## src/rtl/ahb_arbiter_pkg.sv

```systemverilog
`default_nettype none
// ============================================================================
// ahb_parameters : arbiter state enum, AHB bus encodings, burst lengths
// Rev 1.0
// ============================================================================
package ahb_parameters;

  localparam int number_of_masters = 2;

  typedef enum logic [1:0] {
    ST_ARB    = 2'd0,
    ST_BURST  = 2'd1,
    ST_LOCKED = 2'd2
  } arb_state_e;

  localparam logic [1:0] HTRANS_IDLE   = 2'd0;
  localparam logic [1:0] HTRANS_BUSY   = 2'd1;
  localparam logic [1:0] HTRANS_NONSEQ = 2'd2;
  localparam logic [1:0] HTRANS_SEQ    = 2'd3;

  localparam logic [2:0] HBURST_SINGLE = 3'd0;
  localparam logic [2:0] HBURST_INCR   = 3'd1;
  localparam logic [2:0] HBURST_WRAP4  = 3'd2;
  localparam logic [2:0] HBURST_INCR4  = 3'd3;
  localparam logic [2:0] HBURST_WRAP8  = 3'd4;
  localparam logic [2:0] HBURST_INCR8  = 3'd5;
  localparam logic [2:0] HBURST_WRAP16 = 3'd6;
  localparam logic [2:0] HBURST_INCR16 = 3'd7;

  localparam logic [1:0] HRESP_OKAY  = 2'd0;
  localparam logic [1:0] HRESP_ERROR = 2'd1;
  localparam logic [1:0] HRESP_RETRY = 2'd2;
  localparam logic [1:0] HRESP_SPLIT = 2'd3;

  // Beats remaining after the NONSEQ beat of each fixed-length burst.
  localparam logic [3:0] LAST_BEAT_4  = 4'd3;
  localparam logic [3:0] LAST_BEAT_8  = 4'd7;
  localparam logic [3:0] LAST_BEAT_16 = 4'd15;

  function automatic logic is_fixed_burst(input logic [2:0] hburst);
    return hburst >= HBURST_WRAP4;
  endfunction

  function automatic logic [3:0] last_beat(input logic [2:0] hburst);
    case (hburst)
      HBURST_WRAP4,  HBURST_INCR4:  return LAST_BEAT_4;
      HBURST_WRAP8,  HBURST_INCR8:  return LAST_BEAT_8;
      HBURST_WRAP16, HBURST_INCR16: return LAST_BEAT_16;
      default:                      return 4'd0;
    endcase
  endfunction

endpackage
`default_nettype wire

```

## src/rtl/ahb_arbiter_rr_select.sv

```systemverilog
`default_nettype none
// ============================================================================
// ahb_rr_select : combinational round-robin winner search from ptr+1 onwards
// Rev 1.0
// ============================================================================
module ahb_rr_select
  import ahb_parameters::*;
#(
  parameter int NUM_MASTERS    = number_of_masters,
  parameter int DEFAULT_MASTER = 0
) (
  input  logic [NUM_MASTERS-1:0] req,
  input  logic [3:0]             ptr,
  output logic [3:0]             winner
);

  logic [4:0] cand;
  logic       found;

  always_comb begin
    winner = 4'(DEFAULT_MASTER);
    found  = 1'b0;
    cand   = 5'd0;
    for (int i = 0; i < NUM_MASTERS; i++) begin
      // ptr is always below NUM_MASTERS, so one wrap subtraction suffices.
      cand = {1'b0, ptr} + 5'(i) + 5'd1;
      if (cand >= 5'(NUM_MASTERS)) begin
        cand = cand - 5'(NUM_MASTERS);
      end
      for (int j = 0; j < NUM_MASTERS; j++) begin
        if (!found && (cand == 5'(j)) && req[j]) begin
          winner = 4'(j);
          found  = 1'b1;
        end
      end
    end
  end

endmodule
`default_nettype wire

```

## src/rtl/ahb_arbiter.sv

```systemverilog
`default_nettype none
// ============================================================================
// ahb_arbiter : AHB round-robin bus arbiter with fixed-burst and lock holding
// Rev 1.0
// ============================================================================
module ahb_arbiter
  import ahb_parameters::*;
#(
  parameter int NUM_MASTERS    = number_of_masters,
  parameter int DEFAULT_MASTER = 0
) (
  input  logic                   HCLK,
  input  logic                   HRESETn,
  input  logic [NUM_MASTERS-1:0] HBUSREQ,
  input  logic [NUM_MASTERS-1:0] HLOCK,
  input  logic [1:0]             HTRANS,
  input  logic [2:0]             HBURST,
  input  logic                   HREADY,
  input  logic [1:0]             HRESP,
  output logic [NUM_MASTERS-1:0] HGRANT,
  output logic [3:0]             HMASTER,
  output logic                   HMASTLOCK
);

  localparam logic [3:0] DEFAULT_IDX = 4'(DEFAULT_MASTER);

  arb_state_e             state_q, state_d;
  logic [3:0]             owner_q, owner_d;
  logic [3:0]             cnt_q, cnt_d;
  logic [NUM_MASTERS-1:0] grant_q, grant_d;
  logic [NUM_MASTERS-1:0] default_grant;
  logic [3:0]             hmaster_q, hmaster_d;
  logic                   hmastlock_q, hmastlock_d;
  logic [3:0]             rr_winner;
  logic                   owner_lock;
  logic                   rearb;
  logic                   err_abort;

  // owner_q doubles as the round-robin pointer: it is the last granted index.
  ahb_rr_select #(
    .NUM_MASTERS    (NUM_MASTERS),
    .DEFAULT_MASTER (DEFAULT_MASTER)
  ) u_rr_select (
    .req    (HBUSREQ),
    .ptr    (owner_q),
    .winner (rr_winner)
  );

  always_comb begin
    owner_lock    = 1'b0;
    default_grant = '0;
    for (int i = 0; i < NUM_MASTERS; i++) begin
      if (owner_q == 4'(i)) begin
        owner_lock = HLOCK[i];
      end
      default_grant[i] = (DEFAULT_IDX == 4'(i));
    end
  end

  assign err_abort = !HREADY && (HRESP != HRESP_OKAY);

  always_comb begin
    state_d     = state_q;
    owner_d     = owner_q;
    cnt_d       = cnt_q;
    hmaster_d   = hmaster_q;
    hmastlock_d = hmastlock_q;
    rearb       = 1'b0;

    if (HREADY) begin
      hmaster_d   = owner_q;
      hmastlock_d = owner_lock;
    end

    case (state_q)
      ST_ARB: begin
        if (HREADY) begin
          if (owner_lock) begin
            state_d = ST_LOCKED;
          end else if ((HTRANS == HTRANS_NONSEQ) && is_fixed_burst(HBURST)) begin
            state_d = ST_BURST;
            cnt_d   = last_beat(HBURST);
          end else begin
            rearb = 1'b1;
          end
        end
      end
      ST_BURST: begin
        // A two-cycle ERROR/RETRY/SPLIT response abandons the burst; the
        // grant itself can only move on the following HREADY edge.
        if (err_abort) begin
          state_d = ST_ARB;
          cnt_d   = 4'd0;
        end else if (HREADY) begin
          if (owner_lock) begin
            state_d = ST_LOCKED;
            cnt_d   = 4'd0;
          end else if (HTRANS == HTRANS_SEQ) begin
            if (cnt_q <= 4'd1) begin
              state_d = ST_ARB;
              cnt_d   = 4'd0;
              rearb   = 1'b1;
            end else begin
              cnt_d = cnt_q - 4'd1;
            end
          end
        end
      end
      ST_LOCKED: begin
        if (HREADY && !owner_lock && (HTRANS == HTRANS_IDLE)) begin
          state_d = ST_ARB;
          rearb   = 1'b1;
        end
      end
      default: begin
        state_d = ST_ARB;
        cnt_d   = 4'd0;
      end
    endcase

    if (rearb) begin
      owner_d = rr_winner;
    end

    grant_d = '0;
    for (int i = 0; i < NUM_MASTERS; i++) begin
      grant_d[i] = (owner_d == 4'(i));
    end
  end

  always_ff @(posedge HCLK or negedge HRESETn) begin
    if (!HRESETn) begin
      state_q     <= ST_ARB;
      owner_q     <= DEFAULT_IDX;
      cnt_q       <= 4'd0;
      grant_q     <= default_grant;
      hmaster_q   <= DEFAULT_IDX;
      hmastlock_q <= 1'b0;
    end else begin
      state_q     <= state_d;
      owner_q     <= owner_d;
      cnt_q       <= cnt_d;
      grant_q     <= grant_d;
      hmaster_q   <= hmaster_d;
      hmastlock_q <= hmastlock_d;
    end
  end

  assign HGRANT    = grant_q;
  assign HMASTER   = hmaster_q;
  assign HMASTLOCK = hmastlock_q;

endmodule
`default_nettype wire

```

## config.mk

```make
export PLATFORM = asap7
export DESIGN_NAME = ahb_arbiter
export DESIGN_NICKNAME = d
export VERILOG_FILES = /design/src/rtl/ahb_arbiter_pkg.sv /design/src/rtl/ahb_arbiter_rr_select.sv /design/src/rtl/ahb_arbiter.sv
export SDC_FILE = /design/constraint.sdc
export NUM_CORES = 1
export LEC_CHECK = 0
export BUFFER_PORTS_ARGS = -buffer_cell BUFx3_ASAP7_75t_R
export CORE_MARGIN = 1.5
export CORE_UTILIZATION = 50
export CORNER = TC
export CTS_CLUSTER_SIZE = 40
export DETAILED_ROUTE_END_ITERATION = 8
export PLACE_DENSITY = 0.77
export SYNTH_ARGS = -nofsm -noshare
export SYNTH_HDL_FRONTEND = slang
export SYNTH_SLANG_ARGS = --single-unit
```

## constraint.sdc

```tcl
# times in ps, capacitances in fF
create_clock -name HCLK -period 240 [get_ports HCLK]
set_input_delay 36 -clock HCLK [delete_from_list [all_inputs] [get_ports HCLK]]
set_output_delay 36 -clock HCLK [all_outputs]
set_load 3 [all_outputs]
```

==> summary.txt, run 1 <==
Placement
  – Routability-driven placement congestion ratio: 0.516
  – Dpl hpwl: 245 microns
  – IO Port Bufs: 19
  – Dpl ws: -20.2 ps

Floorplan
  – Initial Util: 53.3%
  – IO Pins: 21
  – Row Count: 19
  – Die X: 8.43 microns
  – Die area: 71.1 sq um
  – Die H: between 8 and 9 microns
  – CORE AREA: 27.7 sq um

Worst setup path
  – CP peak stage delay: 70 ps
  – Crit path max-delay cell type: DFFASRHQNx1
  – CP Max Fanout: 4
  – Crit start category: flop
  – Worst path top cell family by delay: compound AO/OA/AOI/OAI gates
  – Bufs and invs on worst path: 0
  – Worst Path Required: 268 ps
  – WS Path Type: reg -> reg
  – Critical Path End Type: flop
  – Crit path top cell by count: AO21x2
  – Crit-path cells: AND2x2 -> AO21x2 -> AO221x1 -> AO21x2 -> NAND2x1 -> OA21x2
  – WP data arrival: roughly 290 ps

CTS
  – Sinks on Clock Net: 17
  – CTS clk-pin slew, worst paths: ~32 ps
  – CTS H-tree depth: 1
  – TritonCTS buffer count: 3
  – CTS tree: done
  – Clock Latency Late Sink: 45 ps
  – CTS max path bufs: 2
  – CTS root buffer: BUFx2

Detailed routing
  – M2 Wirelength: around 110 microns
  – Vias per inst: 5.78
  – 1st-pass router iterations: 2
  – Via Count: 1202
  – Detailed Route WL: between 300 and 400 microns
  – Highest Signal Layer: M5
  – Wire length on M4: 25 microns
  – Starting DRT DRC Count: 29
  – Routed len/inst: 1.45 microns
  – M3 wire len: between 150 and 200 microns
  – Routed Antenna Nets: 0
  – Remaining DRCs: 0

Logic synthesis
  – Ys flop type: DFFASRHQNx1
  – Synthesized-area fraction occupied by adder cells: 0%
  – Top post-synthesis cells by count: 19 x INVx1, 17 x DFFASRHQNx1, 11 x NAND2x1, 10 x AO21x1, 10 x NOR2x1
  – Synth warn: 1
  – Cell accounting for the most synthesized area: DFFASRHQNx1
  – Largest family of logic cells by synthesized area: compound AO/OA/AOI/OAI gates
  – Complex-gate fraction of the synthesized area: 27.4%
  – Synth top area share: 43.7%
  – Post-Syn Area: 14.8 sq um
  – Synth cell types: 24
  – Post-synthesis average cell area: 0.133 sq um
  – Register area share after synthesis: between 40% and 50%
  – Async set-or-reset flop fraction in the synthesized netlist: 100%
  – Simple-gate share of the synthesized area: around 22%
  – Post-synthesis xor/xnor area fraction: 0%
  – Post-Syn Instances: 111
  – Area contributors post-synth: DFFASRHQNx1 44%, NAND2x1 6.5%, OA21x2 6.2%, AO21x1 5.9%, NOR2x1 5.9%
  – #FFs+latches synth: 17
  – Most frequent cell after synthesis: INVx1

Worst hold path
  – Hold Path Class: in -> async

Power and ir drop
  – Static leakage: roughly 15 nW
  – PD cells: 22200 nW/um^2
  – Peak VDD IR: 14.2 mV

STA
  – Fin crit share: 108%
  – Post-route clock skew: 4.36 ps
  – Max-slew violations: 0
  – Slew @ Worst Pin: between 50 and 60 ps
  – Final setup fails: 9
  – Final worst slack: -20.3 ps
  – Relative slew slack: between 80 and 90%
  – Fmax: 3840 MHz
  – Final hold vios: 0
  – RSZ-0062 raised after global routing: yes
  – TNS Setup: -94.2 ps
  – Final worst path period need: 260 ps

Global route
  – First-pass GRT wire length: 510 microns
  – GR Overflow Total: 0
  – Total Routing Usage GR: 5.50%
  – Maximum number of pins on one net before global-route repair: 18
  – Vias in the first global route: 1177

Outcome
  – Status: finished, violations left
  – Failing checks: setup timing

Run
  – Max Cap Viol: 0

Final layout
  – Synthesis-to-layout area growth: 39.0%
  – Net count, final: 185
  – Fraction of layout cells with a size suffix above 1: 42.9%
  – # diodes: 0
sequential cells by signal, summed over array words and instances (netlist names):
name	cells
cnt_q	4
HMASTER	4
owner_q	4
HGRANT	2
HMASTLOCK	1
state_q	2
cell type report:
cell class                 instances  area (sq um)
multi-input combinational         72          7.28
fill                             149          7.19
tie                               17         0.744
inverter                          19         0.846
clock buffer                       4         0.423
sequential                        17          6.44
timing repair buffer              41          3.67
tap                               38          1.11
worst paths after layout:
check | from | to | slack (ps) | cells after the start
setup / recovery | owner_q[0]$_DFF_PN0_ | cnt_q[3]$_DFFE_PN0P_ | -20 | 6
hold / removal | HRESETn | HMASTER[0]$_DFFE_PN0P_ | 16 | 3
setup reg to reg | owner_q[0]$_DFF_PN0_ | cnt_q[3]$_DFFE_PN0P_ | -20 | 6
hold reg to reg | HMASTER[0]$_DFFE_PN0P_ | HMASTER[0]$_DFFE_PN0P_ | 71 | 2
max in group asynchronous | HRESETn | HGRANT[0]$_DFF_PN1_ | 184 | 3
min in group HCLK | HREADY | state_q[1]$_DFFE_PN0P_ | 17 | 2
per-stage QoR:
stage | total power (W) | hold slack, ps | cell area (sq um) | instances | utilization, %
after floorplan | 0.000309 | 9.33 | 15.5 | 127 | -
after global placement | 0.000384 | 39.7 | 19.6 | 199 | 70.6
after detailed placement | 0.000390 | 40.0 | 19.6 | 199 | 70.6
after CTS | 0.000453 | 0.493 | 20.3 | 206 | 73.3
after global routing | 0.000473 | 14.9 | 20.5 | 208 | 74.1
final | 0.000456 | 16.5 | 20.5 | 208 | 74.1
report_power, final:
part           switching, W  internal (W)  total [W]
registers         0.0000176      0.000111   0.000129
logic              0.000126      0.000145   0.000271
clock network     0.0000266     0.0000303  0.0000569
total              0.000170      0.000287   0.000456
placed cells by master (no fill, tap or decap), drive strengths merged:
cell type  instances
AND4               2
OR3                3
INV               19
NAND2             12
AO22               1
OA21               9
OA33               1
AO32               2
OAI22              2
AO21              12
AND5               1
DFFASRHQN         17
BUF               45
NOR2              10
AO33               1
OA211              6
AND2               5
AOI21              2
AND3               2
TIEHI             17
AO221              1
layer usage:
layer	up-vias	GRT usage (%)
M7	-	0
M6	0	0
M5	0	1.62
M4	11	2.01
M3	55	11.4
M2	655	11.7
M1	481	-
kinds of logic after synthesis:
family	Yosys count
AOI/OAI and AO/OA	37
buffers and inverters	21
DFF	17
other	1
and+or+nand+nor	35
repair_timing:
action | in CTS | in global routing
resized for setup | 1 | 1
hold buffers | 1 | 1
setup endpoints to repair | 11 | 11
pin swaps | 5 | 0
setup buffers | 3 | 1
endpoints found under the hold margin | 17 | 5
worst min-delay path, stage by stage:
cell and delay (ps):
BUFx2 13, BUFx2 16, BUFx3 32
Power figures use the tool's default switching activity.
==> run 2, diff against run 1 <==
--- a/config.mk
+++ b/config.mk
@@ -11,6 +11,7 @@
 export CORNER = TC
 export CTS_CLUSTER_SIZE = 40
 export DETAILED_ROUTE_END_ITERATION = 8
+export GPL_TIMING_DRIVEN = 0
 export PLACE_DENSITY = 0.77
 export SYNTH_ARGS = -nofsm -noshare
 export SYNTH_HDL_FRONTEND = slang
==> summary.txt, run 2 (synthesis gave the netlist of run 1 again) <==
Floorplan
  – CORE AREA: 27.7 sq um
  – Initial Util: 53.3%
  – Die area: around 71 sq um
  – Die H: 8.43 microns
  – IO Pins: 21
  – Die X: 8.43 microns
  – Row Count: 19

CTS
  – CTS root buffer: BUFx2
  – CTS H-tree depth: 1
  – CTS clk-pin slew, worst paths: 32 ps
  – Clock Latency Late Sink: 46 ps
  – CTS max path bufs: 2
  – CTS tree: done
  – TritonCTS buffer count: 3
  – Sinks on Clock Net: 17

Detailed routing
  – Via Count: 1207
  – Remaining DRCs: 0
  – Vias per inst: 6.04
  – Routed Antenna Nets: 0
  – Highest Signal Layer: M5
  – Wire length on M4: 31 microns
  – Starting DRT DRC Count: 26
  – M2 Wirelength: 97 microns
  – 1st-pass router iterations: 2
  – Routed len/inst: 1.48 microns
  – M3 wire len: 153 microns
  – Detailed Route WL: approximately 300 microns

Placement
  – Dpl ws: -32.7 ps
  – Routability-driven placement congestion ratio: 0.489
  – IO Port Bufs: 19
  – Post-DP Area: 18.2 sq um
  – Dpl hpwl: between 200 and 250 microns
  – Post-Place Cells: 184

Worst setup path
  – Crit path max-delay cell type: DFFASRHQNx1
  – CP peak stage delay: 71 ps
  – WP data arrival: 293 ps
  – Crit Reg-Reg Endpoint: cnt_q[1]$_DFFE_PN0P_
  – R2R depth: 6
  – Crit-path cells: AND2x2 -> AO21x2 -> AO221x1 -> AO21x2 -> OA211x2 -> OAI22x1
  – WS Path Type: reg -> reg
  – R2R setup slack: -25 ps
  – Crit path top cell by count: AO21x2
  – Critical Path End Type: flop
  – Reg-to-Reg Start: owner_q[0]$_DFF_PN0_
  – Crit start category: flop
  – CP Max Fanout: 5
  – CP Launch Point: owner_q[0]$_DFF_PN0_
  – Worst Path Required: 267 ps

Final layout
  – Most common cell after layout, fill and taps aside: BUFx3
  – Net count, final: 177
  – Fillers: approximately 160
  – # diodes: 0
  – Finished Cell Area: 19.8 sq um
  – Non-filler cells in the finished layout: 200
  – Fraction of layout cells with a size suffix above 1: roughly two fifths
  – Synthesis-to-layout area growth: 34.5%
  – Most frequent cells in the layout: 28 x BUFx3, 18 x INVx1, 17 x DFFASRHQNx1, 17 x TIEHIx1

Global route
  – First-pass GRT wire length: 467 microns
  – GR Overflow Total: 0
  – Vias in the first global route: about 1100
  – Maximum number of pins on one net before global-route repair: 18
  – Total Routing Usage GR: ~5.2%

STA
  – Fin crit share: 111%
  – Final hold vios: 0
  – Final worst path period need: 265 ps
  – Max-slew violations: 0
  – Final worst slack: -25.5 ps
  – Fmax: 3770 MHz
  – Slew @ Worst Pin: between 50 and 60 ps
  – Worst hold slack: 15.9 ps
  – Final setup fails: 7
  – RSZ-0062 raised after global routing: yes
  – Post-route clock skew: 3.85 ps
  – Relative slew slack: 83.9%

Power and ir drop
  – Static leakage: about 14 nW
  – PD cells: 22600 nW/um^2
  – Peak VDD IR: between 10 and 15 mV

Outcome
  – Status: finished, violations left
  – Failing checks: setup timing

Worst hold path
  – Hold Path Class: in -> async

Run
  – Max Cap Viol: 0
## run 2: cell types whose count changed in the layout (fill, tap and decap cells not counted), sizes merged
cell / before / now
BUF: 45 / 37
## run 2: metrics by stage
stage / utilization, % / total power [W] / TNS (ps)
after floorplan: - / 0.000309 / -92.5
after global placement: 65.8 / 0.000347 / -213
after detailed placement: 65.8 / 0.000349 / -214
after CTS: 70.4 / 0.000436 / -98.6
after global routing: 71.6 / 0.000463 / -161
final: 71.6 / 0.000448 / -115
## run 2: area by class of cell
cell class,count,area (sq um),share of cell area (%)
clock buffers,4,0.423,2.13
flip-flops and latches,17,6.44,32.5
well taps,38,1.11,5.58
inverters,19,0.875,4.41
multi-input cells,72,7.29,36.7
tie cells,17,0.744,3.75
repair buffers,31,2.74,13.8
plain buffers,2,0.219,1.10
## run 2: power by group
| part | leakage [nW] | switching (W) | internal, W |
|---|---|---|---|
| Sequential | 2.85 | 0.0000160 | 0.000111 |
| Clock | 0.512 | 0.0000277 | 0.0000303 |
| Combinational | 10.4 | 0.000127 | 0.000136 |
## run 2: worst max-delay path, delay by kind of cell, from the launching register on
| kind | cells | cell delay (ps) |
|---|---|---|
| and+or+nand+nor | 1 | 27 |
| AOI/OAI and AO/OA | 5 | 148 |
| DFF | 1 | 71 |
## run 2: how the worst max path moves through the flow
stage / end / slack, ps / cells after the start
2_1_floorplan: cnt_q[1]$_DFFE_PN0P_ / -19 / 6
5_1_grt: cnt_q[1]$_DFFE_PN0P_ / -32 / 6
4_1_cts: cnt_q[2]$_DFFE_PN0P_ / -25 / 6
3_5_place_dp: HGRANT[0]$_DFF_PN1_ / -33 / 7
3_3_place_gp: HGRANT[0]$_DFF_PN1_ / -33 / 7
6_report: cnt_q[1]$_DFFE_PN0P_ / -25 / 6
## run 2: metal layers
metal	vias up	global-route usage, %
M1	465	-
M2	655	9.91
M3	75	11.0
M4	12	2.48
M5	0	1.86
M6	0	0
M7	-	0
## run 2: repair_timing
action | CTS | global route
setup endpoints to repair | 11 | 8
pin swaps | 2 | 6
hold buffers | 1 | 1
resized for setup | 2 | 3
endpoints found under the hold margin | 17 | 6
setup buffers | 8 | 2
==> run 3, diff against run 2 <==
--- a/config.mk
+++ b/config.mk
@@ -13,6 +13,7 @@
 export DETAILED_ROUTE_END_ITERATION = 8
 export GPL_TIMING_DRIVEN = 0
 export PLACE_DENSITY = 0.77
+export SKIP_CTS_REPAIR_TIMING = 1
 export SYNTH_ARGS = -nofsm -noshare
 export SYNTH_HDL_FRONTEND = slang
 export SYNTH_SLANG_ARGS = --single-unit
==> summary.txt, run 3 (synthesis gave the netlist of run 1 again) <==
Outcome
  – Status: finished, violations left
  – Failing checks: setup timing

Placement
  – Dpl hpwl: around 210 microns
  – Routability-driven placement congestion ratio: 0.489
  – IO Port Bufs: 19

STA
  – Relative slew slack: 81.5%
  – Final worst path period need: 273 ps
  – Max-slew violations: 0
  – Final worst slack: -32.7 ps
  – Fmax: roughly 3700 MHz
  – Post-route clock skew: 3.82 ps
  – Worst hold slack: 15.6 ps
  – TNS Setup: -209 ps
  – Final setup fails: 9
  – RSZ-0062 raised after global routing: yes
  – Slew @ Worst Pin: 59.1 ps
  – Fin crit share: 114%
  – Final hold vios: 0

Worst setup path
  – Critical Path End Type: flop
  – Crit path top cell by count: AO21x2
  – CP Max Fanout: 5
  – WS Path Type: reg -> reg
  – Worst path top cell family by delay: compound AO/OA/AOI/OAI gates
  – WP data arrival: 299 ps
  – Reg-to-Reg Start: owner_q[0]$_DFF_PN0_
  – R2R depth: 6
  – Crit-path cells: AND2x2 -> AO21x2 -> AO221x1 -> AO21x2 -> OA211x2 -> OAI22x1
  – Crit Reg-Reg Endpoint: cnt_q[2]$_DFFE_PN0P_
  – Crit start category: flop
  – Worst Path Required: 267 ps
  – Bufs and invs on worst path: 0
  – CP peak stage delay: approximately 80 ps
  – Critical path depth: 6
  – R2R setup slack: -33 ps
  – Crit path max-delay cell type: DFFASRHQNx1

Global route
  – Maximum number of pins on one net before global-route repair: 18
  – GR Overflow Total: 0
  – Vias in the first global route: about 1000
  – First-pass GRT wire length: 438 microns
  – Total Routing Usage GR: between 4 and 5%

Floorplan
  – Die X: around 8.4 microns
  – Initial Util: 53.3%
  – CORE AREA: between 20 and 30 sq um
  – IO Pins: 21
  – Die H: 8.43 microns
  – Row Count: 19
  – Die area: 71.1 sq um

Final layout
  – Net count, final: around 180
  – Most frequent cells in the layout: 32 x BUFx3, 17 x DFFASRHQNx1, 17 x TIEHIx1, 17 x INVx1, 11 x NAND2x1
  – Fillers: 154
  – Multi-input logic area: 7.29 sq um
  – # diodes: 0
  – Most common cell after layout, fill and taps aside: BUFx3
  – Fraction of layout cells with a size suffix above 1: 42.2%
  – Area occupied by registers: 6.44 sq um
  – Synthesis-to-layout area growth: 36.5%

Detailed routing
  – Starting DRT DRC Count: 22
  – Highest Signal Layer: M5
  – M3 wire len: about 150 microns
  – Vias per inst: 5.98
  – Routed len/inst: 1.47 microns
  – Remaining DRCs: 0
  – M2 Wirelength: roughly 95 microns
  – Detailed Route WL: 300 microns
  – Routed Antenna Nets: 0
  – Via Count: 1220
  – 1st-pass router iterations: 3
  – Wire length on M4: ~40 microns

CTS
  – CTS tree: done
  – CTS H-tree depth: 1
  – TritonCTS buffer count: 3
  – CTS max path bufs: 2
  – Clock Latency Late Sink: around 46 ps
  – Sinks on Clock Net: 17
  – CTS clk-pin slew, worst paths: between 30 and 40 ps
  – CTS root buffer: BUFx2

Worst hold path
  – Hold Path Class: in -> async

Run
  – Max Cap Viol: 0

Power and ir drop
  – Peak VDD IR: 12.3 mV
  – Total power: 0.000444 W
  – PD cells: ~22000 nW/um^2
  – Static leakage: between 10 and 15 nW
run 3: cell types whose count changed in the layout (fill, tap and decap cells not counted):
cell,delta
NAND2x2,-1
AND2x4,+1
INVx1,-1
INVx2,+1
BUFx3,+4
AND2x2,-1
BUFx6f,-1
NAND2x1,+1
BUFx2,+1
run 3: worst max path at each step:
stage | start | to | slack, ps
after floorplan | owner_q[0]$_DFF_PN0_ | cnt_q[1]$_DFFE_PN0P_ | -19
after CTS | owner_q[0]$_DFF_PN0_ | HGRANT[0]$_DFF_PN1_ | -37
after detailed placement | owner_q[0]$_DFF_PN0_ | HGRANT[0]$_DFF_PN1_ | -33
after global placement | owner_q[0]$_DFF_PN0_ | HGRANT[0]$_DFF_PN1_ | -33
after global routing | owner_q[0]$_DFF_PN0_ | cnt_q[0]$_DFFE_PN0P_ | -38
final | owner_q[0]$_DFF_PN0_ | cnt_q[2]$_DFFE_PN0P_ | -33
run 3: where the power goes:
part           internal [W]  switching [W]
logic              0.000132       0.000117
clock network     0.0000303      0.0000283
registers          0.000111      0.0000254
run 3: final cells by class:
class,count,share of cell area (%)
multi-input cells,72,36.2
flip-flops and latches,17,32.0
repair buffers,35,15.0
well taps,38,5.50
inverters,19,4.42
tie cells,17,3.69
clock buffers,4,2.10
plain buffers,2,1.09
run 3: through the flow:
step	utilization, %	instance area, sq um	std cells	setup slack (ps)
floorplan	-	15.5	127	-19.0
CTS	67.4	18.7	188	-36.5
detailed placement	65.8	18.2	184	-32.7
global placement	65.8	18.2	184	-33.4
finish	72.7	20.1	204	-32.7
global route	72.7	20.1	204	-38.2
run 3: worst reg2reg max path: stages, from the launching register on:
cell,delay [ps]
DFFASRHQNx1,78
AND2x2,30
AO21x2,31
AO221x1,31
AO21x2,30
OA211x2,39
OAI22x1,15
run 3: metal layers:
| metal | GRT usage (%) | up-vias |
|---|---|---|
| M1 | - | 473 |
| M2 | 10.3 | 642 |
| M3 | 9.44 | 93 |
| M4 | 2.37 | 12 |
| M5 | 1.68 | 0 |
| M6 | 0 | 0 |
| M7 | 0 | - |
